<file path="config.mk">
export PLATFORM = ihp-sg13g2
export DESIGN_NAME = fadd_issue_arbiter_flat
export DESIGN_NICKNAME = d
export VERILOG_FILES = /design/src/rtl/fadd_issue_arbiter_if.sv /design/src/rtl/fadd_issue_arbiter.sv /design/src/flat_wrapper.sv
export SDC_FILE = /design/constraint.sdc
export NUM_CORES = 1
export LEC_CHECK = 0
export ABC_AREA = 1
export BUFFER_PORTS_ARGS = -buffer_cell sg13g2_buf_2
export CORE_ASPECT_RATIO = 0.5
export CORE_MARGIN = 22
export CORE_UTILIZATION = 50
export CTS_BUF_LIST = sg13g2_buf_4 sg13g2_buf_8 sg13g2_buf_16
export DETAILED_ROUTE_END_ITERATION = 8
export PLACE_DENSITY = 0.88
export SYNTH_ARGS = -nofsm -noshare
export SYNTH_HDL_FRONTEND = slang
export SYNTH_SLANG_ARGS = --single-unit
</file>
<file path="constraint.sdc">
create_clock -name clk -period 3.55 [get_ports clk]
set_clock_uncertainty 0.1 [all_clocks]
set_input_delay 0.5325 -clock clk [delete_from_list [all_inputs] [get_ports clk]]
set_output_delay 0.5325 -clock clk [all_outputs]
set_load 0.005 [all_outputs]
</file>
<file path="src/rtl/fadd_issue_arbiter_if.sv">
// Request channel for one fadd issue requester: operands, op select, tag and handshake.
interface fadd_issue_arbiter_if #(
    parameter int TAG_W = 5
);
    logic             valid;
    logic             ready;
    logic [31:0]      s;
    logic [31:0]      t;
    logic             sub;
    logic [TAG_W-1:0] tag;

    modport master (output valid, s, t, sub, tag, input ready);
    modport slave  (input valid, s, t, sub, tag, output ready);
endinterface

</file>
<file path="src/rtl/fadd_issue_arbiter.sv">
// Round-robin issue of two requesters onto one non-stalling pipelined fadd unit;
// id/tag travel in a shadow pipeline so each result returns with its owner.
module fadd_issue_arbiter #(
    parameter int TAG_W = 5,
    parameter int LAT   = 2
) (
    input  logic                 clk,
    input  logic                 rst,
    fadd_issue_arbiter_if.slave  req0,
    fadd_issue_arbiter_if.slave  req1,
    input  logic                 flush_i,
    output logic [31:0]          fadd_s_o,
    output logic [31:0]          fadd_t_o,
    input  logic [31:0]          fadd_d_i,
    output logic                 res_valid_o,
    output logic                 res_id_o,
    output logic [TAG_W-1:0]     res_tag_o,
    output logic [31:0]          res_d_o,
    output logic [2:0]           inflight_o,
    output logic                 idle_o
);
    logic                      ptr_q, ptr_d;
    logic                      gnt0, gnt1;
    logic                      acc, acc_id;
    logic [31:0]               fadd_s_q, fadd_s_d;
    logic [31:0]               fadd_t_q, fadd_t_d;
    logic [TAG_W-1:0]          iss_tag;
    logic [LAT:0]              vld_pipe_q, vld_pipe_d;
    logic [LAT:0]              id_pipe_q, id_pipe_d;
    logic [LAT:0][TAG_W-1:0]   tag_pipe_q, tag_pipe_d;
    logic [2:0]                inflight_q, inflight_d;

    always_comb begin
        gnt0 = 1'b0;
        gnt1 = 1'b0;
        if (req0.valid && req1.valid) begin
            gnt0 = ~ptr_q;
            gnt1 = ptr_q;
        end else begin
            gnt0 = req0.valid;
            gnt1 = req1.valid;
        end
    end

    assign req0.ready = gnt0 & ~flush_i & ~rst;
    assign req1.ready = gnt1 & ~flush_i & ~rst;
    assign acc        = req0.ready | req1.ready;
    assign acc_id     = req1.ready;

    always_comb begin
        ptr_d      = ptr_q;
        fadd_s_d   = fadd_s_q;
        fadd_t_d   = fadd_t_q;
        iss_tag    = '0;
        inflight_d = inflight_q;
        if (acc) begin
            ptr_d = ~ptr_q;
            if (acc_id) begin
                fadd_s_d = req1.s;
                fadd_t_d = {req1.t[31] ^ req1.sub, req1.t[30:0]};
                iss_tag  = req1.tag;
            end else begin
                fadd_s_d = req0.s;
                fadd_t_d = {req0.t[31] ^ req0.sub, req0.t[30:0]};
                iss_tag  = req0.tag;
            end
        end
        // Slot 0 is the issue register; slot LAT lines up with fadd_d_i.
        vld_pipe_d = flush_i ? '0 : {vld_pipe_q[LAT-1:0], acc};
        id_pipe_d  = {id_pipe_q[LAT-1:0], acc_id};
        tag_pipe_d = {tag_pipe_q[LAT-1:0], iss_tag};
        if (flush_i) begin
            inflight_d = 3'd0;
        end else if (acc && !vld_pipe_q[LAT]) begin
            inflight_d = inflight_q + 3'd1;
        end else if (!acc && vld_pipe_q[LAT]) begin
            inflight_d = inflight_q - 3'd1;
        end
    end

    always_ff @(posedge clk) begin
        if (rst) begin
            ptr_q      <= 1'b0;
            fadd_s_q   <= '0;
            fadd_t_q   <= '0;
            vld_pipe_q <= '0;
            id_pipe_q  <= '0;
            tag_pipe_q <= '0;
            inflight_q <= '0;
        end else begin
            ptr_q      <= ptr_d;
            fadd_s_q   <= fadd_s_d;
            fadd_t_q   <= fadd_t_d;
            vld_pipe_q <= vld_pipe_d;
            id_pipe_q  <= id_pipe_d;
            tag_pipe_q <= tag_pipe_d;
            inflight_q <= inflight_d;
        end
    end

    assign fadd_s_o    = fadd_s_q;
    assign fadd_t_o    = fadd_t_q;
    assign res_valid_o = vld_pipe_q[LAT];
    assign res_id_o    = id_pipe_q[LAT];
    assign res_tag_o   = tag_pipe_q[LAT];
    assign res_d_o     = fadd_d_i;
    assign inflight_o  = inflight_q;
    assign idle_o      = (inflight_q == 3'd0);
endmodule

</file>
<file path="src/flat_wrapper.sv">
// flat-port wrapper written by rule: the top's interface ports become plain ports
module fadd_issue_arbiter_flat 
#(
    parameter int TAG_W = 5,
    parameter int LAT   = 2
)
  (clk, rst, flush_i, fadd_s_o, fadd_t_o, fadd_d_i, res_valid_o, res_id_o, res_tag_o, res_d_o, inflight_o, idle_o, req0_valid, req0_s, req0_t, req0_sub, req0_tag, req0_ready, req1_valid, req1_s, req1_t, req1_sub, req1_tag, req1_ready);
  fadd_issue_arbiter_if #(.TAG_W(TAG_W)) req0_i ();
  fadd_issue_arbiter_if #(.TAG_W(TAG_W)) req1_i ();
  input  logic clk;
  input  logic rst;
  input  logic flush_i;
  output logic [31:0] fadd_s_o;
  output logic [31:0] fadd_t_o;
  input  logic [31:0] fadd_d_i;
  output logic res_valid_o;
  output logic res_id_o;
  output logic [TAG_W-1:0] res_tag_o;
  output logic [31:0] res_d_o;
  output logic [2:0] inflight_o;
  output logic idle_o;
  input wire logic [$bits(req0_i.valid)-1:0] req0_valid;
  input wire logic [$bits(req0_i.s)-1:0] req0_s;
  input wire logic [$bits(req0_i.t)-1:0] req0_t;
  input wire logic [$bits(req0_i.sub)-1:0] req0_sub;
  input wire logic [$bits(req0_i.tag)-1:0] req0_tag;
  output wire logic [$bits(req0_i.ready)-1:0] req0_ready;
  input wire logic [$bits(req1_i.valid)-1:0] req1_valid;
  input wire logic [$bits(req1_i.s)-1:0] req1_s;
  input wire logic [$bits(req1_i.t)-1:0] req1_t;
  input wire logic [$bits(req1_i.sub)-1:0] req1_sub;
  input wire logic [$bits(req1_i.tag)-1:0] req1_tag;
  output wire logic [$bits(req1_i.ready)-1:0] req1_ready;
  assign req0_i.valid = req0_valid;
  assign req0_i.s = req0_s;
  assign req0_i.t = req0_t;
  assign req0_i.sub = req0_sub;
  assign req0_i.tag = req0_tag;
  assign req0_ready = req0_i.ready;
  assign req1_i.valid = req1_valid;
  assign req1_i.s = req1_s;
  assign req1_i.t = req1_t;
  assign req1_i.sub = req1_sub;
  assign req1_i.tag = req1_tag;
  assign req1_ready = req1_i.ready;
  fadd_issue_arbiter #(.TAG_W(TAG_W), .LAT(LAT)) u_core (.clk(clk), .rst(rst), .req0(req0_i), .req1(req1_i), .flush_i(flush_i), .fadd_s_o(fadd_s_o), .fadd_t_o(fadd_t_o), .fadd_d_i(fadd_d_i), .res_valid_o(res_valid_o), .res_id_o(res_id_o), .res_tag_o(res_tag_o), .res_d_o(res_d_o), .inflight_o(inflight_o), .idle_o(idle_o));
endmodule
</file>
==> impl_metrics.env, run 1 <==
export IMPL_critPathLaunchType="input pin"
export IMPL_power_leakage_uw=0.390
export IMPL_timing_final_ws_setup_ns=1.41
export IMPL_die_h_um=136
export IMPL_cts_resized=0
export IMPL_wl_metal4_um=698
export IMPL_path_clk_slew_ns=0.03
export IMPL_setup_viol=0
export IMPL_hold_buffers=0
export IMPL_grt_max_degree=17
export IMPL_initial_core_util=0.508
export IMPL_yosysSeqAreaShare=0.516
export IMPL_cts_sinks=89
export IMPL_design_power_total_uw=2640
export IMPL_cap_violations=0
export IMPL_drv_fanout=1
export IMPL_drv_slew=0
export IMPL_synth_avg_cell_area_um2=15.3
export IMPL_synthTopCellsByArea="dfrbpq_1 52%, nand2b_1 14%, a21oi_1 8.2%, nand3_1 7.4%, nand2_1 6.4%"
export IMPL_slew_headroom=0.877
export IMPL_dieArea_um2=31000
export IMPL_area_growth_syn_to_layout_pct=36.8
export IMPL_hpwl_mm=18.3
export IMPL_crit_slowest_cell="nand3_1"
export IMPL_die_x_um=228
export IMPL_grt_antenna_before_repair=0
export IMPL_cts_tree="done"
export IMPL_io_pins=286
export IMPL_drive_gt1_frac=0.279
export IMPL_numCtsBuffers=17
export IMPL_fin_nets=1039
export IMPL_numPortBuffers=221
export IMPL_metal3_length_mm=7.40
export IMPL_clockBufferDepth=2
export IMPL_firstDrtPassIters=5
export IMPL_placementRows=24
export IMPL_worstPathMaxFanout=8
export IMPL_clkLatencyLatePin_ns=0.29
export IMPL_routed_wl_mm=21.6
export IMPL_synth_seq_cells=89
export IMPL_grt_total_usage=0.0930
export IMPL_h_tree_depth=4
export IMPL_grt_ovfl_total=0
export IMPL_viasPerCell=5.10
export IMPL_grt_pass1_wl_mm=32.2
export IMPL_metal2_length_mm=13.5
export IMPL_path_cells="buf_2 -> nor2_2 -> nand3_1 -> inv_2 -> buf_1 -> buf_2"
export IMPL_wire_per_inst_um=24.9
export IMPL_synth_top_area_frac=0.516
export IMPL_cts_setup_buffers=0
export IMPL_ir_drop_mv=4.01
export IMPL_post_route_period_util=0.604
export IMPL_yosysWarnings=1
export IMPL_setup_tns_final_ns=0
export IMPL_whs_ns=0.156
export IMPL_worst_ep_required_time_ns=2.92
export IMPL_drt_iter0_drc=344
export IMPL_place_gp_congestion=0.564
export IMPL_worst_path_buf_inv=4
export IMPL_dp_slack_ns=1.30
export IMPL_synth_top_area_cell="dfrbpq_1"
export IMPL_netlist_instances=553
export IMPL_cp_common_cell="buf_2"
export IMPL_hold_class="reg2reg"
export IMPL_drtAntennaViolNets=0
export IMPL_timing_fmax_mhz=466
export IMPL_n_antenna_cell=0
export IMPL_via_count=4418
export IMPL_drc_errors=0
export IMPL_ctsRootBufferMaster="buf_8"
export IMPL_rsz0062_at_grt="no"
export IMPL_violations="max-fanout violations"
export IMPL_synth_area_um2=8450
export IMPL_period_minus_slack_ns=2.14
export IMPL_finalHoldViolCount=0
export IMPL_cellPowerDensity_nw_per_um2=228
export IMPL_crit_type="in2out"
export IMPL_cp_top_family="buffers and inverters"
export IMPL_worstPathArrival_ns=1.51
export IMPL_first_global_vias=4451
export IMPL_max_stage_delay_ns=0.30
export IMPL_status="complete, but fails checks"
export IMPL_well_tap_count=0
export IMPL_core_area_um2=16600
export IMPL_yosysUniqueCellTypes=23
export IMPL_fin_util=0.695
export IMPL_worst_slew_pin_slew_ns=0.307
export IMPL_end_kind="output port"
[worst register-to-register path, delay by kind of cell (launching register included)]
kind | cells | stage delay (ns)
buffers and inverters | 4 | 0.66
and+or+nand+nor | 4 | 0.59
DFF | 1 | 0.22
AOI/OAI and AO/OA | 1 | 0.09
[final timing paths]
path	slack, ns	depth (start not counted)	start	to
hold reg to reg	0.16	1	u_core.tag_pipe_d[11]	u_core.res_tag_o[1]
setup reg to reg	1.76	9	u_core.ptr_q	u_core.fadd_s_o[12]
setup / recovery	1.41	6	rst	req1_ready
hold / removal	0.16	1	u_core.tag_pipe_d[11]	u_core.res_tag_o[1]
[cell type report]
| cell class | count | area (µm²) |
|---|---|---|
| clock buffers | 17 | 749 |
| multi-input cells | 374 | 3280 |
| fillers | 819 | 5070 |
| clock inverters | 7 | 38.1 |
| tie cells | 89 | 646 |
| repair buffers | 274 | 2390 |
| flip-flops and latches | 89 | 4360 |
| inverters | 17 | 99.8 |
[cells in the final DEF (no fill, tap or decap), types with 2 or more instances in the layout]
cell and n:
nand2_1 74, a21oi_1 76, buf_2 221, nor2b_1 17
nand2b_1 126, xor2_1 2, o21ai_1 3, buf_16 16
buf_1 53, nand3_1 69, nand4_1 2, inv_1 22
dfrbpq_1 89, tiehi 89
[flip-flops by register name, summed over array words and instances, names as in the netlist]
register,flops
u_core.fadd_s_o,32
u_core.res_tag_o,5
u_core.id_pipe_q,3
u_core.ptr_q,1
u_core.vld_pipe_q,3
u_core.inflight_o,3
u_core.fadd_t_o,32
u_core.tag_pipe_d,10
[synthesized netlist by cell type]
cell type and n:
nand2b_1 126, dfrbpq_1 89, a21oi_1 76, nand2_1 74, nand3_1 69, buf_1 44, nor2b_1 17, buf_2 16
inv_1 15, buf_4 7, buf_8 4, o21ai_1 3, nand4_1 2, xor2_1 2, buf_16 1, inv_2 1
inv_4 1, nand2_2 1, nor2_1 1, nor2_2 1, nor3_1 1, tiehi 1, xnor2_1 1
[cells by family (layout without fill, tap and decap cells)]
group | Yosys count | count (layout) | share of synthesized area
other cells | 1 | 89 | 0.000859
flops | 89 | 89 | 0.516
compound gates | 79 | 79 | 0.0848
xor+xnor | 3 | 3 | 0.00515
buf+inv | 89 | 315 | 0.0953
simple gates | 292 | 292 | 0.298
[report_power, final]
part | internal (µW) | switching [µW] | total [µW]
combinational | 115 | 105 | 221
clock | 680 | 311 | 991
sequential | 1420 | 14.0 | 1430
total | 2210 | 430 | 2640
[metal layers]
layer,global-route usage,part of all wire
Metal5,0,0.0012
Metal4,0.00253,0.032
Metal3,0.116,0.34
Metal2,0.276,0.62
[stage by stage]
step,instances,instance area [µm²]
detailed placement,843,10800
CTS,867,11600
global placement,843,10800
finish,867,11600
global route,867,11600
floorplan,641,9090
Note: power is estimated with default switching activity, not from simulation.
==> inputs of run 2 (changes only) <==
- ABC_AREA: 1 -> 0
- CORE_UTILIZATION: 50 -> 42
- PLACE_DENSITY: 0.88 -> 0.78
- clock period: 3.55 -> 1.9 ns (I/O delays scaled with it)
==> run 2 against run 1 <==
The flow still finishes with violations (max-fanout violations); via count is 11% higher; largest cell class unchanged; core utilization is 10 points lower; non-clock buffer count is 26 higher; power is 90% higher; clock power is 88% higher; clock-buffer cell count stayed put; first-iteration DRC count is 9.0% higher.
==> impl_metrics.env, run 2 <==
export IMPL_startpoint="u_core.ptr_q"
export IMPL_well_tap_count=0
export IMPL_hpwl_mm=19.9
export IMPL_reg2reg_to="u_core.fadd_s_o[23]"
export IMPL_synth_seq_cells=89
export IMPL_n_antenna_cell=0
export IMPL_synth_top_area_cell="dfrbpq_1"
export IMPL_grt_pass1_wl_mm=34.9
export IMPL_crit_cells=5
export IMPL_placementRows=26
export IMPL_grt_total_usage=0.0859
export IMPL_metal2_length_mm=14.7
export IMPL_yosysUniqueCellTypes=28
export IMPL_yosysMostFrequentCell="o21ai_1"
export IMPL_cts_resized=0
export IMPL_timing_fmax_mhz=623
export IMPL_worstPathArrival_ns=1.22
export IMPL_ir_drop_mv=12.4
export IMPL_die_x_um=247
export IMPL_synthTopCellsByCount="126 x o21ai_1, 89 x dfrbpq_1, 70 x a21oi_1, 66 x inv_1, 63 x nand4_1"
export IMPL_ctsRootBufferMaster="buf_8"
export IMPL_synthTopCellsByArea="dfrbpq_1 51%, o21ai_1 13%, nand4_1 7.9%, a21oi_1 7.4%, buf_1 4.7%"
export IMPL_crit_type="reg2out"
export IMPL_layout_commonest_cell="buf_2"
export IMPL_cp_top_family="simple AND/OR/NAND/NOR gates"
export IMPL_dieArea_um2=35900
export IMPL_area_growth_syn_to_layout_pct=36.5
export IMPL_worst_ep_required_time_ns=1.51
export IMPL_hold_buffers=0
export IMPL_grt_antenna_before_repair=0
export IMPL_synth_top_area_frac=0.505
export IMPL_yosysWarnings=1
export IMPL_path_cells="nand2b_1 -> nand3_1 -> inv_8 -> buf_2 -> buf_2"
export IMPL_firstDrtPassIters=5
export IMPL_place_gp_congestion=0.545
export IMPL_critPathLaunchType="flip-flop"
export IMPL_routed_wl_mm=23.9
export IMPL_end_kind="output port"
export IMPL_core_area_um2=19900
export IMPL_period_minus_slack_ns=1.60
export IMPL_synth_avg_cell_area_um2=15.5
export IMPL_drive_gt1_frac=0.281
export IMPL_initial_core_util=0.433
export IMPL_layout_common_cells="227 x buf_2, 126 x o21ai_1, 89 x dfrbpq_1, 89 x tiehi"
export IMPL_numCtsBuffers=17
export IMPL_cts_setup_buffers=0
export IMPL_post_route_period_util=0.844
export IMPL_worstPathMaxFanout=8
export IMPL_drtAntennaViolNets=0
export IMPL_metal3_length_mm=8.38
export IMPL_path_clk_slew_ns=0.03
export IMPL_max_stage_delay_ns=0.25
export IMPL_drt_iter0_drc=375
export IMPL_die_h_um=145
export IMPL_finalHoldViolCount=0
export IMPL_grt_ovfl_total=0
export IMPL_slew_headroom=0.907
export IMPL_cap_violations=0
export IMPL_clockBufferDepth=2
export IMPL_first_global_vias=4798
export IMPL_synth_area_um2=8630
export IMPL_viasPerCell=5.56
export IMPL_drv_slew=0
export IMPL_worst_slew_pin_slew_ns=0.233
export IMPL_status="complete, but fails checks"
export IMPL_endpoint="req1_ready"
export IMPL_power_leakage_uw=0.572
export IMPL_drc_errors=0
export IMPL_numPortBuffers=221
export IMPL_synthFlopType="dfrbpq_1"
export IMPL_ff2ff_setup_slack_ns=0.38
export IMPL_fin_nets=1056
export IMPL_h_tree_depth=4
export IMPL_via_count=4919
export IMPL_rsz0062_at_grt="no"
export IMPL_yosysSeqAreaShare=0.505
export IMPL_crit_slowest_cell="nand3_1"
export IMPL_placed_cell_area_um2=11000
export IMPL_cts_tree="done"
export IMPL_setup_tns_final_ns=0
export IMPL_drv_fanout=1
export IMPL_hold_class="in2reg"
export IMPL_wire_per_inst_um=27.0
export IMPL_setup_viol=0
export IMPL_rr_worst_depth=7
export IMPL_violations="max-fanout violations"
export IMPL_io_pins=286
export IMPL_cellPowerDensity_nw_per_um2=425
export IMPL_cp_common_cell="buf_2"
export IMPL_stdcell_area_um2=11800
export IMPL_worst_path_buf_inv=3
export IMPL_grt_max_degree=17
export IMPL_cts_sinks=89
export IMPL_clkLatencyLatePin_ns=0.30
export IMPL_netlist_instances=558
export IMPL_r2r_start="u_core.ptr_q"
export IMPL_wl_metal4_um=860
## run 2: changes by cell type in the layout (fill, tap and decap cells not counted), sizes merged, moves of 5 or more
cell and change:
nand2b -125, o21ai +123, nand3 -68, nand2 -64, nand4 +61, inv +51, buf +26, a21oi -6
and2 +6, nor2 +6, nor2b -5
## run 2: cells by family after synthesis
logic type,share of synthesized area
flops,0.505
simple gates,0.124
buf+inv,0.146
xor+xnor,0.00841
other cells,0.000841
compound gates,0.209
mux,0.00631
## run 2: final cells by class
class	count	area (µm²)
clock inverters	7	38.1
clock buffers	17	749
flip-flops and latches	89	4360
inverters	68	388
repair buffers	300	2590
fillers	1136	8130
multi-input cells	314	3000
tie cells	89	646
## run 2: through the flow
step                      power [µW]  setup WS, ns   util  cells  hold slack (ns)
after CTS                       5040         0.260  0.591    884           0.0354
after floorplan                 2950         0.703      -    646            0.144
after global routing            5150         0.200  0.591    884           0.0345
after detailed placement        3160         0.248  0.552    860            0.148
final                           5010         0.296  0.591    884           0.0608
after global placement          3150         0.319  0.552    860            0.147
## run 2: per-layer routing
layer   global-route usage  part of all wire  vias up
Metal1                   -                 -     2516
Metal2               0.249              0.61     2224
Metal3               0.111              0.35      177
Metal4            0.000609             0.036        2
Metal5                   0           0.00021        -
## run 2: report_power, final
part           switching, µW  internal [µW]
clock                    591           1270
combinational            252            207
sequential              32.6           2660
## run 2: worst min-delay path by stage
| stage | cells past startpoint | slack (ns) | to | from |
|---|---|---|---|---|
| after floorplan | 1 | 0.14 | u_core.vld_pipe_q[1] | u_core.vld_pipe_q[0] |
| after global placement | 1 | 0.15 | u_core.res_tag_o[4] | u_core.tag_pipe_d[14] |
| after detailed placement | 1 | 0.15 | u_core.id_pipe_q[2] | u_core.id_pipe_q[1] |
| after CTS | 2 | 0.04 | u_core.fadd_t_o[31] | rst |
| after global routing | 2 | 0.03 | u_core.fadd_t_o[31] | rst |
| final | 2 | 0.06 | u_core.fadd_t_o[31] | rst |
==> inputs of run 3 (changes only) <==
- CORE_UTILIZATION: 42 -> 47
- PLACE_DENSITY: 0.78 -> 0.82
- clock period: 1.9 -> 1.7 ns (I/O delays scaled with it)
==> run 3 against run 2 <==
The run still ends with max-fanout violations unresolved; via count up 1.7%; non-clock buffer count up 11; worst setup slack worse by 0.19 ns; largest power group unchanged.
==> impl_metrics.env, run 3 (synthesis gave the netlist of run 2 again) <==
export IMPL_status="complete, but fails checks"
export IMPL_firstDrtPassIters=4
export IMPL_cts_tree="done"
export IMPL_crit_slowest_cell="nand3_1"
export IMPL_layout_common_cells="230 x buf_2, 126 x o21ai_1, 89 x dfrbpq_1, 89 x tiehi, 78 x buf_1"
export IMPL_worst_slew_pin_slew_ns=0.252
export IMPL_path_clk_slew_ns=0.03
export IMPL_well_tap_count=0
export IMPL_n_antenna_cell=0
export IMPL_grt_ovfl_total=0
export IMPL_clockBufferDepth=2
export IMPL_place_gp_congestion=0.550
export IMPL_numPortBuffers=221
export IMPL_cp_top_family="simple AND/OR/NAND/NOR gates"
export IMPL_max_stage_delay_ns=0.26
export IMPL_h_tree_depth=4
export IMPL_routed_wl_mm=23.0
export IMPL_period_minus_slack_ns=1.59
export IMPL_stdcell_area_um2=11900
export IMPL_area_growth_syn_to_layout_pct=37.8
export IMPL_setup_tns_final_ns=0
export IMPL_die_h_um=140
export IMPL_numCtsBuffers=17
export IMPL_dieArea_um2=32900
export IMPL_viasPerCell=5.59
export IMPL_dp_cells=870
export IMPL_drv_fanout=1
export IMPL_worst_ep_required_time_ns=1.34
export IMPL_top_layer="Metal5"
export IMPL_initial_core_util=0.477
export IMPL_finalHoldViolCount=0
export IMPL_crit_type="reg2out"
export IMPL_grt_max_degree=17
export IMPL_clkLatencyLatePin_ns=0.29
export IMPL_nFillCells=901
export IMPL_path_cells="nand2b_1 -> nand3_1 -> inv_8 -> buf_1 -> buf_2"
export IMPL_drt_iter0_drc=338
export IMPL_end_kind="output port"
export IMPL_ir_drop_mv=12.5
export IMPL_violations="max-fanout violations"
export IMPL_first_global_vias=4850
export IMPL_setup_viol=0
export IMPL_core_area_um2=18100
export IMPL_cellPowerDensity_nw_per_um2=470
export IMPL_rsz0062_at_grt="no"
export IMPL_hpwl_mm=19.0
export IMPL_die_x_um=236
export IMPL_post_route_period_util=0.936
export IMPL_final_cells=895
export IMPL_layout_commonest_cell="buf_2"
export IMPL_wl_metal4_mm=1.38
export IMPL_grt_pass1_wl_mm=34.4
export IMPL_metal3_length_mm=8.11
export IMPL_slew_headroom=0.900
export IMPL_fin_nets=1067
export IMPL_timing_fmax_mhz=629
export IMPL_grt_antenna_before_repair=0
export IMPL_worstPathArrival_ns=1.24
export IMPL_cts_setup_buffers=0
export IMPL_worst_path_buf_inv=3
export IMPL_cap_violations=0
export IMPL_ctsRootBufferMaster="buf_8"
export IMPL_power_leakage_uw=0.469
export IMPL_metal2_length_mm=13.6
export IMPL_drtAntennaViolNets=0
export IMPL_wire_per_inst_um=25.7
export IMPL_grt_total_usage=0.0911
export IMPL_via_count=5004
export IMPL_placementRows=25
export IMPL_io_pins=286
export IMPL_fin_util=0.657
export IMPL_placed_cell_area_um2=11100
export IMPL_critPathLaunchType="flip-flop"
export IMPL_drive_gt1_frac=0.283
export IMPL_worstPathMaxFanout=7
export IMPL_drv_slew=0
export IMPL_hold_class="in2reg"
export IMPL_cts_sinks=89
export IMPL_drc_errors=0
-- run 3: cell count changes in the layout (fill, tap and decap cells not counted) --
cell           before  now
buf_1              73   78
buf_4               0    1
buf_8               1    2
dlygate4sd3_1       0    1
buf_2             227  230
-- run 3: through the flow --
stage / setup slack [ns] / power, µW / hold slack, ns
2_1_floorplan: 0.533 / 3300 / 0.144
4_1_cts: 0.0891 / 5630 / 0.00498
6_report: 0.109 / 5590 / 0.0367
5_1_grt: 0.0179 / 5760 / 0.00984
3_3_place_gp: 0.230 / 3530 / 0.147
3_5_place_dp: 0.130 / 3540 / 0.148
-- run 3: final cells by class --
| class | instances | area, µm² | share of cell area |
|---|---|---|---|
| Sequential cell | 89 | 4360 | 0.367 |
| Multi-Input combinational cell | 314 | 3000 | 0.253 |
| Timing Repair Buffer | 311 | 2710 | 0.228 |
| Clock buffer | 17 | 749 | 0.0630 |
| Tie cell | 89 | 646 | 0.0543 |
| Inverter | 68 | 388 | 0.0327 |
| Clock inverter | 7 | 38.1 | 0.00320 |
-- run 3: what timing repair did --
item	CTS	global route
gates resized for setup	0	0
hold buffers	1	0
endpoints found under the hold margin	1	0
-- run 3: power breakdown --
part / total, µW / internal (µW) / switching, µW
registers: 3010 / 2970 / 37.3
logic: 522 / 239 / 282
clock network: 2070 / 1420 / 648
total: 5590 / 4630 / 967
-- run 3: per-layer routing --
metal | up-vias | global-route usage
Metal5 | - | 0
Metal4 | 2 | 0.00864
Metal3 | 215 | 0.117
Metal2 | 2250 | 0.257
Metal1 | 2537 | -
-- run 3: worst min-delay path: cells and delay by family --
family	cells	cell delay [ns]
buf+inv	1	0.06
compound gates	1	0.05
simple gates	1	0.03
-- run 3: path summary, 6_finish.rpt --
kind	startpoint	end	slack [ns]	cells past startpoint
worst max-delay path	u_core.ptr_q	req1_ready	0.11	5
worst min-delay path	req1_tag[0]	u_core.tag_pipe_d[5]	0.04	3
worst max register to register	u_core.ptr_q	u_core.fadd_s_o[30]	0.23	7
worst min register to register	u_core.vld_pipe_q[1]	u_core.vld_pipe_q[2]	0.15	1
